### src/rtl/uart_tx_cfg.sv
`default_nettype none
// ============================================================================
// Module   : uart_tx_cfg
// Purpose  : Parameterised UART transmitter (5..9 data bits, optional parity,
//            1 or 2 stop bits) with a global enable that freezes all timing.
// Revision : 1.0
// ============================================================================
module uart_tx_cfg #(
    parameter int WIDTH        = 8,
    parameter int CLKS_PER_BIT = 16,
    parameter int PARITY_MODE  = 0,
    parameter int STOP_BITS    = 1
) (
    input  logic             clk,
    input  logic             rst,
    input  logic             en,
    input  logic             d_valid,
    input  logic [WIDTH-1:0] d_in,
    output logic             d_ready,
    output logic             tx_data,
    output logic             tr_bz,
    output logic             tx_done
);

    localparam int BAUD_W = $clog2(CLKS_PER_BIT);
    localparam int BIT_W  = (WIDTH > 2) ? $clog2(WIDTH) : 1;

    localparam logic [2:0] c_IDLE   = 3'd0;
    localparam logic [2:0] c_START  = 3'd1;
    localparam logic [2:0] c_DATA   = 3'd2;
    localparam logic [2:0] c_PARITY = 3'd3;
    localparam logic [2:0] c_STOP   = 3'd4;

    localparam logic [BAUD_W-1:0] c_BAUD_MAX   = BAUD_W'(CLKS_PER_BIT - 1);
    localparam logic [BIT_W-1:0]  c_LAST_BIT   = BIT_W'(WIDTH - 1);
    localparam logic [BIT_W-1:0]  c_LAST_STOP  = BIT_W'(STOP_BITS - 1);
    localparam logic              c_HAS_PARITY = (PARITY_MODE != 0);
    localparam logic              c_ODD        = (PARITY_MODE == 2);

    logic [2:0]        r_state_q,  w_state_d;
    logic [BAUD_W-1:0] r_baud_q,   w_baud_d;
    logic [BIT_W-1:0]  r_bit_q,    w_bit_d;
    logic [WIDTH-1:0]  r_shift_q,  w_shift_d;
    logic              r_parity_q, w_parity_d;
    logic              r_tx_q,     w_tx_d;
    logic              r_bz_q,     w_bz_d;
    logic              r_done_q,   w_done_d;
    logic              w_accept;

    assign d_ready  = (r_state_q == c_IDLE) && en && !rst;
    assign w_accept = d_ready && d_valid;

    always_comb begin
        w_state_d  = r_state_q;
        w_baud_d   = r_baud_q;
        w_bit_d    = r_bit_q;
        w_shift_d  = r_shift_q;
        w_parity_d = r_parity_q;
        w_tx_d     = r_tx_q;
        w_done_d   = 1'b0;
        if (en) begin
            if (r_state_q == c_IDLE) begin
                w_tx_d = 1'b1;
                if (w_accept) begin
                    w_state_d  = c_START;
                    w_tx_d     = 1'b0;
                    w_baud_d   = c_BAUD_MAX;
                    w_bit_d    = '0;
                    w_shift_d  = d_in;
                    w_parity_d = (^d_in) ^ c_ODD;
                end
            end else if (r_baud_q != '0) begin
                w_baud_d = r_baud_q - 1'b1;
            end else begin
                // Bit boundary: reload the baud counter and present the next bit.
                w_baud_d = c_BAUD_MAX;
                case (r_state_q)
                    c_START: begin
                        w_state_d = c_DATA;
                        w_tx_d    = r_shift_q[0];
                        w_shift_d = r_shift_q >> 1;
                        w_bit_d   = '0;
                    end
                    c_DATA: begin
                        if (r_bit_q == c_LAST_BIT) begin
                            w_bit_d = '0;
                            if (c_HAS_PARITY) begin
                                w_state_d = c_PARITY;
                                w_tx_d    = r_parity_q;
                            end else begin
                                w_state_d = c_STOP;
                                w_tx_d    = 1'b1;
                            end
                        end else begin
                            w_tx_d    = r_shift_q[0];
                            w_shift_d = r_shift_q >> 1;
                            w_bit_d   = r_bit_q + 1'b1;
                        end
                    end
                    c_PARITY: begin
                        w_state_d = c_STOP;
                        w_tx_d    = 1'b1;
                        w_bit_d   = '0;
                    end
                    c_STOP: begin
                        w_tx_d = 1'b1;
                        if (r_bit_q == c_LAST_STOP) begin
                            w_state_d = c_IDLE;
                            w_bit_d   = '0;
                            w_done_d  = 1'b1;
                        end else begin
                            w_bit_d = r_bit_q + 1'b1;
                        end
                    end
                    default: begin
                        w_state_d = c_IDLE;
                        w_tx_d    = 1'b1;
                    end
                endcase
            end
        end
        w_bz_d = (w_state_d != c_IDLE);
    end

    always_ff @(posedge clk) begin
        if (rst) begin
            r_state_q  <= c_IDLE;
            r_baud_q   <= '0;
            r_bit_q    <= '0;
            r_shift_q  <= '0;
            r_parity_q <= 1'b0;
            r_tx_q     <= 1'b1;
            r_bz_q     <= 1'b0;
            r_done_q   <= 1'b0;
        end else begin
            r_state_q  <= w_state_d;
            r_baud_q   <= w_baud_d;
            r_bit_q    <= w_bit_d;
            r_shift_q  <= w_shift_d;
            r_parity_q <= w_parity_d;
            r_tx_q     <= w_tx_d;
            r_bz_q     <= w_bz_d;
            r_done_q   <= w_done_d;
        end
    end

    assign tx_data = r_tx_q;
    assign tr_bz   = r_bz_q;
    assign tx_done = r_done_q;

endmodule
`default_nettype wire

### config.mk
export PLATFORM = asap7
export DESIGN_NAME = uart_tx_cfg
export DESIGN_NICKNAME = d
export VERILOG_FILES = /design/src/rtl/uart_tx_cfg.sv
export SDC_FILE = /design/constraint.sdc
export NUM_CORES = 1
export LEC_CHECK = 0
export ABC_AREA = 0
export BUFFER_PORTS_ARGS = -buffer_cell BUFx3_ASAP7_75t_R
export CAP_MARGIN = 20
export CORE_MARGIN = 1
export CORE_UTILIZATION = 62
export CORNER = TC
export DETAILED_ROUTE_END_ITERATION = 16
export PLACE_DENSITY_LB_ADDON = 0.1
export SKIP_CTS_REPAIR_TIMING = 1
export SYNTH_ARGS = -nofsm -noshare
export SYNTH_HDL_FRONTEND = slang
export SYNTH_SLANG_ARGS = --single-unit
### constraint.sdc
# times in ps, capacitances in fF
create_clock -name clk -period 489 [get_ports clk]
set_input_delay 24.45 -clock clk [delete_from_list [all_inputs] [get_ports clk]]
set_output_delay 24.45 -clock clk [all_outputs]
set_load 2 [all_outputs]
[Word level (Yosys, flattened, before mapping)]
Index checks and enable logic that the tools add are counted.
Widths: inputs -> output; s select.
Cells by class
  equal/unequal tests: 8
  bitwise operators: 2
  reduce and logical (&&, ||, !) cells: 16
  multiplexer cells: 27
  add/sub/neg operators: 2
Operators with widths (number)
  $mux 3: 11
  $mux 8: 4
  $pmux 8 s2: 1
  $mux 4: 3
  $pmux 3 s4: 1
  $pmux 3 s3: 1
  $reduce_bool 4->1: 2
  $eq 3x2->1 const B: 2
  $eq 3x3->1 const B: 2
  $logic_not 3->1: 2
  $reduce_bool 3->1: 2
  $mux 1: 5
  $reduce_and 5->1: 1
  $reduce_or 5->1: 1
  $ne 2x2->1 const B: 2
  $reduce_and 2->1: 2
  $reduce_and 4->1: 1
  $sub 4x1->4 const B: 1
  $add 3x1->3 const B: 1
  $eq 3x1->1 const B: 1
  $logic_and 1x1->1: 3
  $ne 3x3->1 const B: 1
  $not 1->1: 2
  $pmux 1 s2: 1
  2 further kinds: 2
Storage, ports and cells
  input port bits: 12
  bits in registers: 21
  output and inout bits: 4
  logic and storage cells: 62

[Longest topological paths before layout]
Gate-level depths: netlist of the first run.
  word-level depth: 8
  depth in mapped cells: 8
  gate-level depth less buffers: 5

[Worst setup path before layout of the first run]
No wires, ideal clock.
  kind: reg2reg
  start point: register r_state_q[2]
  end point: register r_bit_q[1]
  setup time: 17.7 ps
  data arrival time: 256.7 ps
  stages on the path, launching flop included: 8
  period minus slack after synthesis: 274.4 ps
  data required time: 471.3 ps
  setup slack: 214.6 ps
  buffers on the path: 2
  cell sequence: DFFHQNx1 > BUFx6f > AND3x2 > BUFx6f > OA211x2 > OA21x2 > AND4x1 > OA21x2
On the way
  longest elaborated chain between the ends: 6
  elaborated cells on any way between the ends: 16
  classes of those cells: eq/ne (6); mux (3); reduce/logical (7)
RTL lines
  start: declaration: line 40  | logic [2:0] r_state_q, w_state_d;
  start signal: assignment: line 127  | r_state_q <= c_IDLE;
  start signal: assignment: line 136  | r_state_q <= w_state_d;
  parallel branches: the longest is 6 deep, another holds $eq 3x1->1
  end signal: assignment: line 138  | r_bit_q <= w_bit_d;
  end: declaration: line 42  | logic [BIT_W-1:0] r_bit_q, w_bit_d;
Parallel ways; which one is timed is not known. The select of a mux whose other input is x is not followed.
A chain may end at the register's enable or synchronous reset.

[Worst setup path in the final report of the first run]
Same ends and word-level chain as after synthesis.

==> results of run 1 <==
-- flip-flops by register name, indices dropped and copies added (netlist names) --
signal and flops:
r_shift_q 8, tr_bz 1, tx_data 1, r_bit_q 3, r_state_q 3, r_baud_q 4
tx_done 1
-- logic make-up (layout without fill, tap and decap cells) --
family                 after synthesis  count (layout)  share of synthesized area
buffers and inverters               30              38                      0.105
AO/OA/AOI/OAI                       42              42                      0.254
AND/OR/NAND/NOR                     60              60                      0.308
flip-flops                          21              21                      0.333
-- Yosys cell counts, drive strengths merged --
| cell type | instances |
|---|---|
| AND3 | 7 |
| OAI21 | 1 |
| AOI221 | 1 |
| OR4 | 1 |
| NAND3 | 2 |
| DFFHQN | 21 |
| AND2 | 4 |
| INV | 18 |
| NAND2 | 17 |
| AND4 | 8 |
| AOI21 | 3 |
| AOI211 | 1 |
| AO32 | 2 |
| BUF | 12 |
| AO21 | 15 |
| NOR2 | 12 |
| AO33 | 1 |
| AO221 | 4 |
| OR3 | 7 |
| OA211 | 9 |
| OR2 | 2 |
| OA21 | 5 |
-- metrics by stage --
step | util | hold slack (ps) | power [uW]
4_1_cts | 0.726 | -8.45 | 139
5_1_grt | 0.728 | 7.08 | 143
3_3_place_gp | 0.711 | 48.9 | 109
2_1_floorplan | - | 45.0 | 107
3_5_place_dp | 0.711 | 48.9 | 110
6_report | 0.728 | 7.37 | 139
-- power groups by stage --
stage	registers (uW)	logic, uW	clock network [uW]
finish	65.5	42.7	30.6
global route	66.0	44.6	31.9
CTS	65.5	42.5	30.8
global placement	67.7	41.8	0
detailed placement	67.8	42.3	0
floorplan	65.3	41.7	0
-- tightest hold or removal path, cell delays in order --
cell and delay, ps:
BUFx2 13, BUFx3 24, AOI211x1 12
-- how the worst max path moves through the flow --
stage | startpoint | endpoint | slack (ps) | cells after the start
floorplan | r_state_q[2]$_SDFF_PP0_ | r_bit_q[1]$_SDFFE_PP0P_ | 215 | 7
global placement | r_state_q[2]$_SDFF_PP0_ | r_bit_q[1]$_SDFFE_PP0P_ | 168 | 5
detailed placement | r_state_q[2]$_SDFF_PP0_ | r_bit_q[1]$_SDFFE_PP0P_ | 163 | 5
CTS | r_state_q[2]$_SDFF_PP0_ | r_bit_q[1]$_SDFFE_PP0P_ | 161 | 5
global route | r_state_q[2]$_SDFF_PP0_ | r_bit_q[1]$_SDFFE_PP0P_ | 150 | 5
finish | r_state_q[2]$_SDFF_PP0_ | r_bit_q[1]$_SDFFE_PP0P_ | 160 | 5
-- metal layers --
layer / wire length, um / vias to the layer above / GRT usage / part of all wire
M3: 143 / 76 / 0.126 / 0.49
M6: 0 / 0 / 0 / 0
M4: 23 / 8 / 0.0203 / 0.078
M1: - / 546 / - / -
M5: 8 / 0 / 0.0214 / 0.027
M2: 117 / 698 / 0.151 / 0.40
M7: 0 / - / 0 / 0
-- final cells by class --
cell class,instances,area (sq um),area share
Clock buffer,4,0.423,0.0210
Multi-Input combinational cell,102,10.4,0.513
Sequential cell,21,6.12,0.303
Inverter,18,0.787,0.0390
Timing Repair Buffer,16,1.39,0.0686
Tap cell,38,1.11,0.0549
==> results.ini, run 1 <==
[run_status]
outcome=finished clean

[setup_path]
endpoint_kind=register
cp_cell_sequence=AND3x2, AND4x1, OA21x2, AND4x1, OA21x2
start_kind=register
worstReg2RegEnd=r_bit_q[1]$_SDFFE_PP0P_
crit_family=simple AND/OR/NAND/NOR gates
ff2ff_path_depth=5
worstPathRequired_ps=526
cp_data_arrival_time_ps=366
path_buf_inv=0
crit_slowest_cell=DFFHQNx1
ff2ff_setup_slack_ps=160
r2r-start=r_state_q[2]$_SDFF_PP0_
critPathKind=reg -> reg
path_max_fanout=20
crit_path_max_incr_delay_ps=103

[hold_path]
whs_path_depth=3
hold_end=r_baud_q[0]$_SDFFE_PP0P_
hold_class=in -> reg
worstHoldStart=rst

[timing]
min_period_over_period=0.674
rsz0062_at_grt=no
finClkSkew_ps=4.12
final-setup-viol-count=0
slew_headroom=0.585
fin_tns_setup_ps=0
fin_crit_ps=329
tightest_slew_ps=133
hold_viol=0
fmaxAchievable_mhz=3040
setup_slack_ps=160
drv_slew=0

[power_and_ir_drop]
switching_share=0.319
p_switching_uw=44.3
pwr-share-comb=0.308
powerDensity_nw_per_um2=6880
power.leakage_uw=0.0165
clockPowerShare=0.220
p_int_uw=94.5
seq_power_share=0.472
vdd_drop_max_mv=3.38

[layout]
layout-drive-gt1-share=0.267
final_cell_mix=DFFHQNx1, INVx1, NAND2x1, AO21x1, BUFx3
area_growth_pct=9.58
diodes=0
fin_nets=174
fin_cells=199
final_common_cell=DFFHQNx1
final_area_sq_um=20.2
fill_cells=163

[synth]
syn_area_per_cell_sq_um=0.120
netlist_instances=153
synth_cell_types=26
synth_nets=165
synth-seq-area-share=0.333
ys_top_cells_by_area=DFFHQNx1, NAND2x1, AO21x1
synth-seq-cells=21
yosysWarnings=1
syn_area_sq_um=18.4
netlist.top_cell.by_area=DFFHQNx1
synth_top_area_frac=0.333

[run]
cap_violations=0

[floorplanning]
chipWidth_um=7.45
rows=19
floorplan.initialDensity=0.665
die_y_um=7.45
ios=16
die_area_sq_um=55.5
core-area_sq_um=27.7

[placement]
place_congestion=0.489
post_dp_cell_area_sq_um=19.7
post-place-cells=194
dp_hpwl_um=214
pre_cts_ws_ps=163
port_buffers=15

[grt]
grt.total_usage=0.0654
grt_pass1_wl_um=501
grt-ovfl-total=0
grt_max_degree=21
grt_pass1_vias=1224

[clocking]
h-tree-depth=1
cts_tree=built
clk_latency_ps=47
cts.path.max_buffers=2
numCtsBuffers=3
cts_sinks=21
clk_pin_slew_worst_paths_ps=37
cts_root_buf=BUFx2

[detailed_routing]
drt_iter0_markers=43
routed-via-count=1328
drc=0
finalWirelength_um=293
dr.pass1.iters=4
detail_route.wl_per_cell_um=1.47
routed_via_density=6.67
drtAntennaViolNets=0

(Power assumes the default switching activity.)
==> inputs of run 2 (changes only) <==
ABC_AREA = 1   (was 0)
CORE_UTILIZATION = 59   (was 62)
clock period = 310 ps   (was 489 ps; I/O delays follow)
==> run 2 against run 1 <==
  * Synthesized cell count grew 18%
  * First-iteration DRC count shrank 67%
  * Cell count rose by 20%
  * Synthesized area grew 19%
  * Global-route usage rose by 0.65 points
  * Sequential share of layout area is 5.1 points lower
  * Die area increased by 18%
  * Sequential power grew 48%
  * Clock skew barely moved
  * Largest cell class unchanged
==> results.ini, run 2 <==
[run_status]
outcome=finished clean

[floorplanning]
chipWidth_um=8.10  ; +8.8%
die_y_um=8.10  ; +8.8%
die_area_sq_um=65.7  ; +18%
ios=16  ; unchanged
core-area_sq_um=35.9  ; +30%
floorplan.initialDensity=0.612  ; -0.0527
rows=22  ; +3

[detailed_routing]
finalWirelength_um=334  ; +14%
detail_route.wl_per_cell_um=1.40  ; -4.7%
drc=0  ; unchanged
drtAntennaViolNets=0  ; unchanged
drt_iter0_markers=14  ; -67%
dr.pass1.iters=2  ; -2
routed-via-count=1441  ; +8.5%
routed_via_density=6.05  ; -9.3%

[grt]
grt_pass1_vias=1488  ; +22%
grtUsagem4=0.0187  ; -0.00156
grt_max_degree=21  ; unchanged
gr-usage-m2=0.146  ; -0.00506
grt-busiest-layer=M3
grt_pass1_wl_um=614  ; +23%
grt_use_m3=0.155  ; +0.0289
grt.total_usage=0.0718  ; +0.00647
grt-ovfl-total=0  ; unchanged

[placement]
place_congestion=0.477  ; -2.4%
port_buffers=15  ; unchanged
post-place-cells=232  ; +20%
dp_hpwl_um=271  ; +27%

[hold_path]
hold_class=in -> reg
worstHoldStart=d_in[7]
hold_end=r_shift_q[7]$_SDFFE_PP0P_
whs_path_depth=4  ; +1

[timing]
rsz0062_at_grt=no
slew_headroom=0.742  ; +0.157
min_period_over_period=0.884  ; +0.210
fin_tns_setup_ps=0  ; unchanged
hold_viol=0  ; unchanged
drv_slew=0  ; unchanged
tightest_slew_ps=82.7  ; -50.1 ps
fin_crit_ps=274  ; -55.4 ps
finClkSkew_ps=4.12  ; -0.00691 ps
final-setup-viol-count=0  ; unchanged
fmaxAchievable_mhz=3650  ; +20%

[clocking]
clk_latency_ps=49  ; about the same
cts_sinks=21  ; unchanged
numCtsBuffers=3  ; unchanged
cts.path.max_buffers=2  ; unchanged
cts_root_buf=BUFx2
cts_tree=built
clk_pin_slew_worst_paths_ps=37  ; about the same
h-tree-depth=1  ; unchanged

[setup_path]
path_buf_inv=0  ; unchanged
start_kind=register
worstReg2RegEnd=r_shift_q[5]$_SDFFE_PP0P_
endpoint_kind=register
path_max_fanout=8  ; -60%
crit_path_max_incr_delay_ps=85  ; -18 ps
crit_family=simple AND/OR/NAND/NOR gates
ff2ff_path_depth=5  ; unchanged
critPathKind=reg -> reg
crit_slowest_cell=DFFHQNx1
cp_data_arrival_time_ps=309  ; -57 ps
r2r-start=r_state_q[1]$_SDFF_PP0_
worstPathRequired_ps=345  ; -181 ps
cp_cell_sequence=NAND3x1, AOI21x1, NOR2x2, NAND3x1, AOI21x1
ff2ff_setup_slack_ps=36  ; -124 ps

[synth]
synth_cell_types=23  ; -12%
netlist_instances=180  ; +18%
synth-seq-area-share=0.279  ; -0.0540
yosysWarnings=1  ; unchanged
ys_top_cells_by_count=OAI21x1, AOI21x1, NAND2x1, DFFHQNx1, INVx1
synth-seq-cells=21  ; unchanged
synth_nets=192  ; +16%
synth_top_area_frac=0.279  ; -0.0540
syn_area_per_cell_sq_um=0.122  ; +1.5%
synthArstFlopShare=0  ; unchanged
synth_flop_cell=DFFHQNx1
ys_top_cells_by_area=DFFHQNx1, OAI21x1, AOI21x1
syn_area_sq_um=22.0  ; +19%
netlist.top_cell.by_area=DFFHQNx1
synth_most_common_cell=OAI21x1

[layout]
area_growth_pct=10.2
top_regs=r_shift_q x8, r_baud_q x4
layout-drive-gt1-share=0.211  ; -0.0557
diodes=0  ; unchanged
largest_reg_flops=8  ; unchanged
regMostFlops=r_shift_q
final_cell_mix=OAI21x1, AOI21x1, NAND2x1, DFFHQNx1, INVx1
fin_nets=207  ; +19%
final_common_cell=OAI21x1
fin_cells=238  ; +20%

[power_and_ir_drop]
power.leakage_uw=0.0193  ; +17%
vdd_drop_max_mv=2.97  ; -12%
powerDensity_nw_per_um2=9270  ; +35%

[run]
cap_violations=0  ; unchanged

run 2: cell count changes after synthesis, moves of 3 or more:
cell,delta
AND4x1,-6
OAI21x1,+26
NOR3x1,+3
AND3x1,-4
OA211x2,-9
INVx2,+3
AO21x1,-9
NAND2x1,+6
AOI21x1,+21
OR3x1,-6
AO221x1,-4
NAND3x1,+9
BUFx2,-3
run 2: cells by family after synthesis:
family | after synthesis | synth area share
AO/OA/AOI/OAI | 60 | 0.308
XOR/XNOR | 1 | 0.00729
flip-flops | 21 | 0.279
AND/OR/NAND/NOR | 64 | 0.307
buffers and inverters | 34 | 0.0988
run 2: layer usage:
metal  vias up  part of all wire  wire (um)
M6           0                 0          0
M5           0             0.033         11
M1         613                 -          -
M2         759              0.36        119
M7           -                 0          0
M3          57              0.54        182
M4          12             0.063         21
run 2: worst min-delay path, stage by stage:
cell and delay, ps:
BUFx3 13, AND2x2 19, NAND3x1 16, AOI21x1 10
run 2: how the worst max path moves through the flow:
stage | slack, ps | cells past startpoint | startpoint | to
finish | 36 | 5 | r_state_q[1]$_SDFF_PP0_ | r_shift_q[5]$_SDFFE_PP0P_
global route | 25 | 6 | r_state_q[1]$_SDFF_PP0_ | r_bit_q[2]$_SDFFE_PP0P_
CTS | 37 | 5 | r_state_q[1]$_SDFF_PP0_ | r_shift_q[5]$_SDFFE_PP0P_
detailed placement | 42 | 6 | r_state_q[1]$_SDFF_PP0_ | r_bit_q[2]$_SDFFE_PP0P_
global placement | 45 | 5 | r_state_q[1]$_SDFF_PP0_ | r_baud_q[1]$_SDFFE_PP0P_
floorplan | 68 | 9 | r_state_q[2]$_SDFF_PP0_ | r_shift_q[0]$_SDFFE_PP0P_
run 2: area by class of cell:
| cell class | count | area (sq um) |
|---|---|---|
| well taps | 44 | 1.28 |
| repair buffers | 20 | 1.72 |
| inverters | 24 | 1.12 |
| flip-flops and latches | 21 | 6.12 |
| multi-input cells | 125 | 13.7 |
| fillers | 201 | 11.7 |
| clock buffers | 4 | 0.292 |
run 2: power by group:
group          internal (uW)  total, uW  leakage (uW)  switching [uW]
Sequential              89.8       96.9       0.00465            7.06
Clock                   13.2       38.5      0.000273            25.3
Combinational           31.5       89.2        0.0143            57.7
Total                    135        225        0.0193            90.1
run 2: stage by stage:
stage               utilization  hold slack, ps  total power, uW  cell area (sq um)  setup slack (ps)
floorplan                     -            34.5              181               22.0              67.5
global placement          0.662            55.9              189               23.8              45.0
detailed placement        0.662            56.3              190               23.8              41.9
CTS                       0.670           -2.85              225               24.1              36.6
global route              0.675            5.38              233               24.2              25.4
finish                    0.675            6.46              225               24.2              36.0
==> inputs of run 3 (changes only) <==
clock period = 280 ps   (was 310 ps; I/O delays follow)
==> run 3 against run 2 <==
  * Largest cell class unchanged
  * Die area unchanged
  * Core utilization up 0.81 points
  * Combinational power up 14%
  * Total power up 12%
  * Register-to-register slack worse by 22 ps
  * Highest routed layer unchanged
  * Sequential cell count unchanged
  * Routed wire length up 0.60%
==> results.ini, run 3 (synthesis results as in run 2) <==
[run_status]
outcome=finished clean

[layout]
area_growth_pct=11.5
layout-drive-gt1-share=0.219  ; +0.00805
fin_nets=209  ; +0.97%
final_common_cell=OAI21x1
final_cell_mix=OAI21x1, AOI21x1, NAND2x1, DFFHQNx1, INVx1
diodes=0  ; unchanged
largest_reg_flops=8  ; unchanged
fill_cells=195  ; -3.0%
regMostFlops=r_shift_q
top_regs=r_shift_q x8, r_baud_q x4

[grt]
grt_max_degree=20  ; -4.8%
grt_pass1_wl_um=596  ; -2.9%
grt-ovfl-total=0  ; unchanged
grt.total_usage=0.0690  ; -0.00280
grt_pass1_vias=1451  ; -2.5%

[clocking]
cts_root_buf=BUFx2
cts_tree=built
cts.path.max_buffers=2  ; unchanged
clk_latency_ps=47  ; -2 ps
clk_pin_slew_worst_paths_ps=34  ; -3 ps
cts_sinks=21  ; unchanged
h-tree-depth=1  ; unchanged
numCtsBuffers=3  ; unchanged

[detailed_routing]
drtAntennaViolNets=0  ; unchanged
routed_via_density=6.07  ; +0.27%
drc=0  ; unchanged
detail_route.wl_per_cell_um=1.40  ; -0.24%
routed-via-count=1457  ; +1.1%
drt_iter0_markers=28  ; +14
dr.pass1.iters=3  ; +1
finalWirelength_um=336  ; +0.60%

[setup_path]
critPathKind=reg -> reg
ff2ff_path_depth=6  ; +1
worstPathRequired_ps=313  ; -31 ps
ff2ff_setup_slack_ps=14  ; -22 ps
r2r-start=r_state_q[1]$_SDFF_PP0_
cp_data_arrival_time_ps=299  ; -10 ps
path_max_fanout=11  ; +3
worstReg2RegEnd=r_bit_q[2]$_SDFFE_PP0P_
endpoint_kind=register
start_kind=register

[floorplanning]
die_area_sq_um=65.7  ; unchanged
chipWidth_um=8.10  ; unchanged
ios=16  ; unchanged
rows=22  ; unchanged
core-area_sq_um=35.9  ; unchanged
die_y_um=8.10  ; unchanged
floorplan.initialDensity=0.612  ; unchanged

[power_and_ir_drop]
power.leakage_uw=0.0198  ; +2.8%
powerDensity_nw_per_um2=10200  ; +10%
total_power_uw=251  ; +12%
vdd_drop_max_mv=3.44  ; +16%

[timing]
finClkSkew_ps=3.92  ; -0.193 ps
slew_headroom=0.752  ; +0.0107
min_period_over_period=0.949  ; +0.0649
drv_slew=0  ; unchanged
hold_viol=0  ; unchanged
tightest_slew_ps=79.3  ; -3.43 ps
fin_crit_ps=266  ; -8.34 ps
rsz0062_at_grt=no
final-setup-viol-count=0  ; unchanged
fmaxAchievable_mhz=3760  ; +3.1%
fin_tns_setup_ps=0  ; unchanged

[placement]
port_buffers=15  ; unchanged
place_congestion=0.468  ; -1.9%
dp_hpwl_um=275  ; +1.6%

[hold_path]
hold_class=in -> reg
whs_path_depth=4  ; unchanged
hold_end=r_state_q[0]$_SDFF_PP0_
worstHoldStart=d_valid

[run]
cap_violations=0  ; unchanged

-- run 3: cell type report --
type	count	area, sq um	area share
Multi-Input combinational cell	125	13.7	0.558
Tap cell	44	1.28	0.0523
Sequential cell	21	6.12	0.250
Timing Repair Buffer	22	2.01	0.0820
Inverter	24	1.12	0.0458
Clock buffer	4	0.292	0.0119
-- run 3: layer usage --
layer,vias to the layer above,track usage,wire length [um]
M1,617,-,-
M2,777,0.145,129
M3,49,0.149,179
M4,14,0.0156,20
M5,0,0.0242,8
M6,0,0,0
M7,-,0,0
-- run 3: how the worst max path moves through the flow --
stage / cells past startpoint / endpoint / slack [ps] / start
finish: 6 / r_bit_q[2]$_SDFFE_PP0P_ / 14 / r_state_q[1]$_SDFF_PP0_
detailed placement: 5 / r_baud_q[1]$_SDFFE_PP0P_ / 20 / r_state_q[1]$_SDFF_PP0_
global route: 6 / r_shift_q[4]$_SDFFE_PP0P_ / 3 / r_state_q[0]$_SDFF_PP0_
floorplan: 9 / r_shift_q[0]$_SDFFE_PP0P_ / 38 / r_state_q[2]$_SDFF_PP0_
global placement: 5 / r_baud_q[1]$_SDFFE_PP0P_ / 19 / r_state_q[1]$_SDFF_PP0_
CTS: 5 / r_shift_q[4]$_SDFFE_PP0P_ / 14 / r_state_q[1]$_SDFF_PP0_
-- run 3: worst max-delay path, stage by stage, from the launching register on --
cell      delay (ps)
DFFHQNx1          86
NAND3x1           57
AOI21x1           30
NAND2x1           21
BUFx6f            27
OAI21x1           13
AOI21x1           13
-- run 3: power breakdown --
part	total, uW	switching [uW]	leakage (uW)	internal, uW
registers	108	8.09	0.00465	99.5
logic	102	64.2	0.0149	37.5
clock network	41.3	26.7	0.000273	14.6
total	251	99.0	0.0198	152
-- run 3: per-stage QoR --
step / instance area [sq um] / util / setup slack (ps) / hold slack [ps] / instances
after floorplan: 22.0 / - / 37.5 / 33.0 / 180
after global placement: 24.1 / 0.670 / 19.2 / 52.3 / 234
after detailed placement: 24.1 / 0.670 / 19.7 / 54.7 / 234
after global routing: 24.5 / 0.683 / 3.46 / 4.93 / 240
final: 24.5 / 0.683 / 14.4 / 6.61 / 240
after CTS: 24.4 / 0.679 / 14.5 / -3.56 / 238
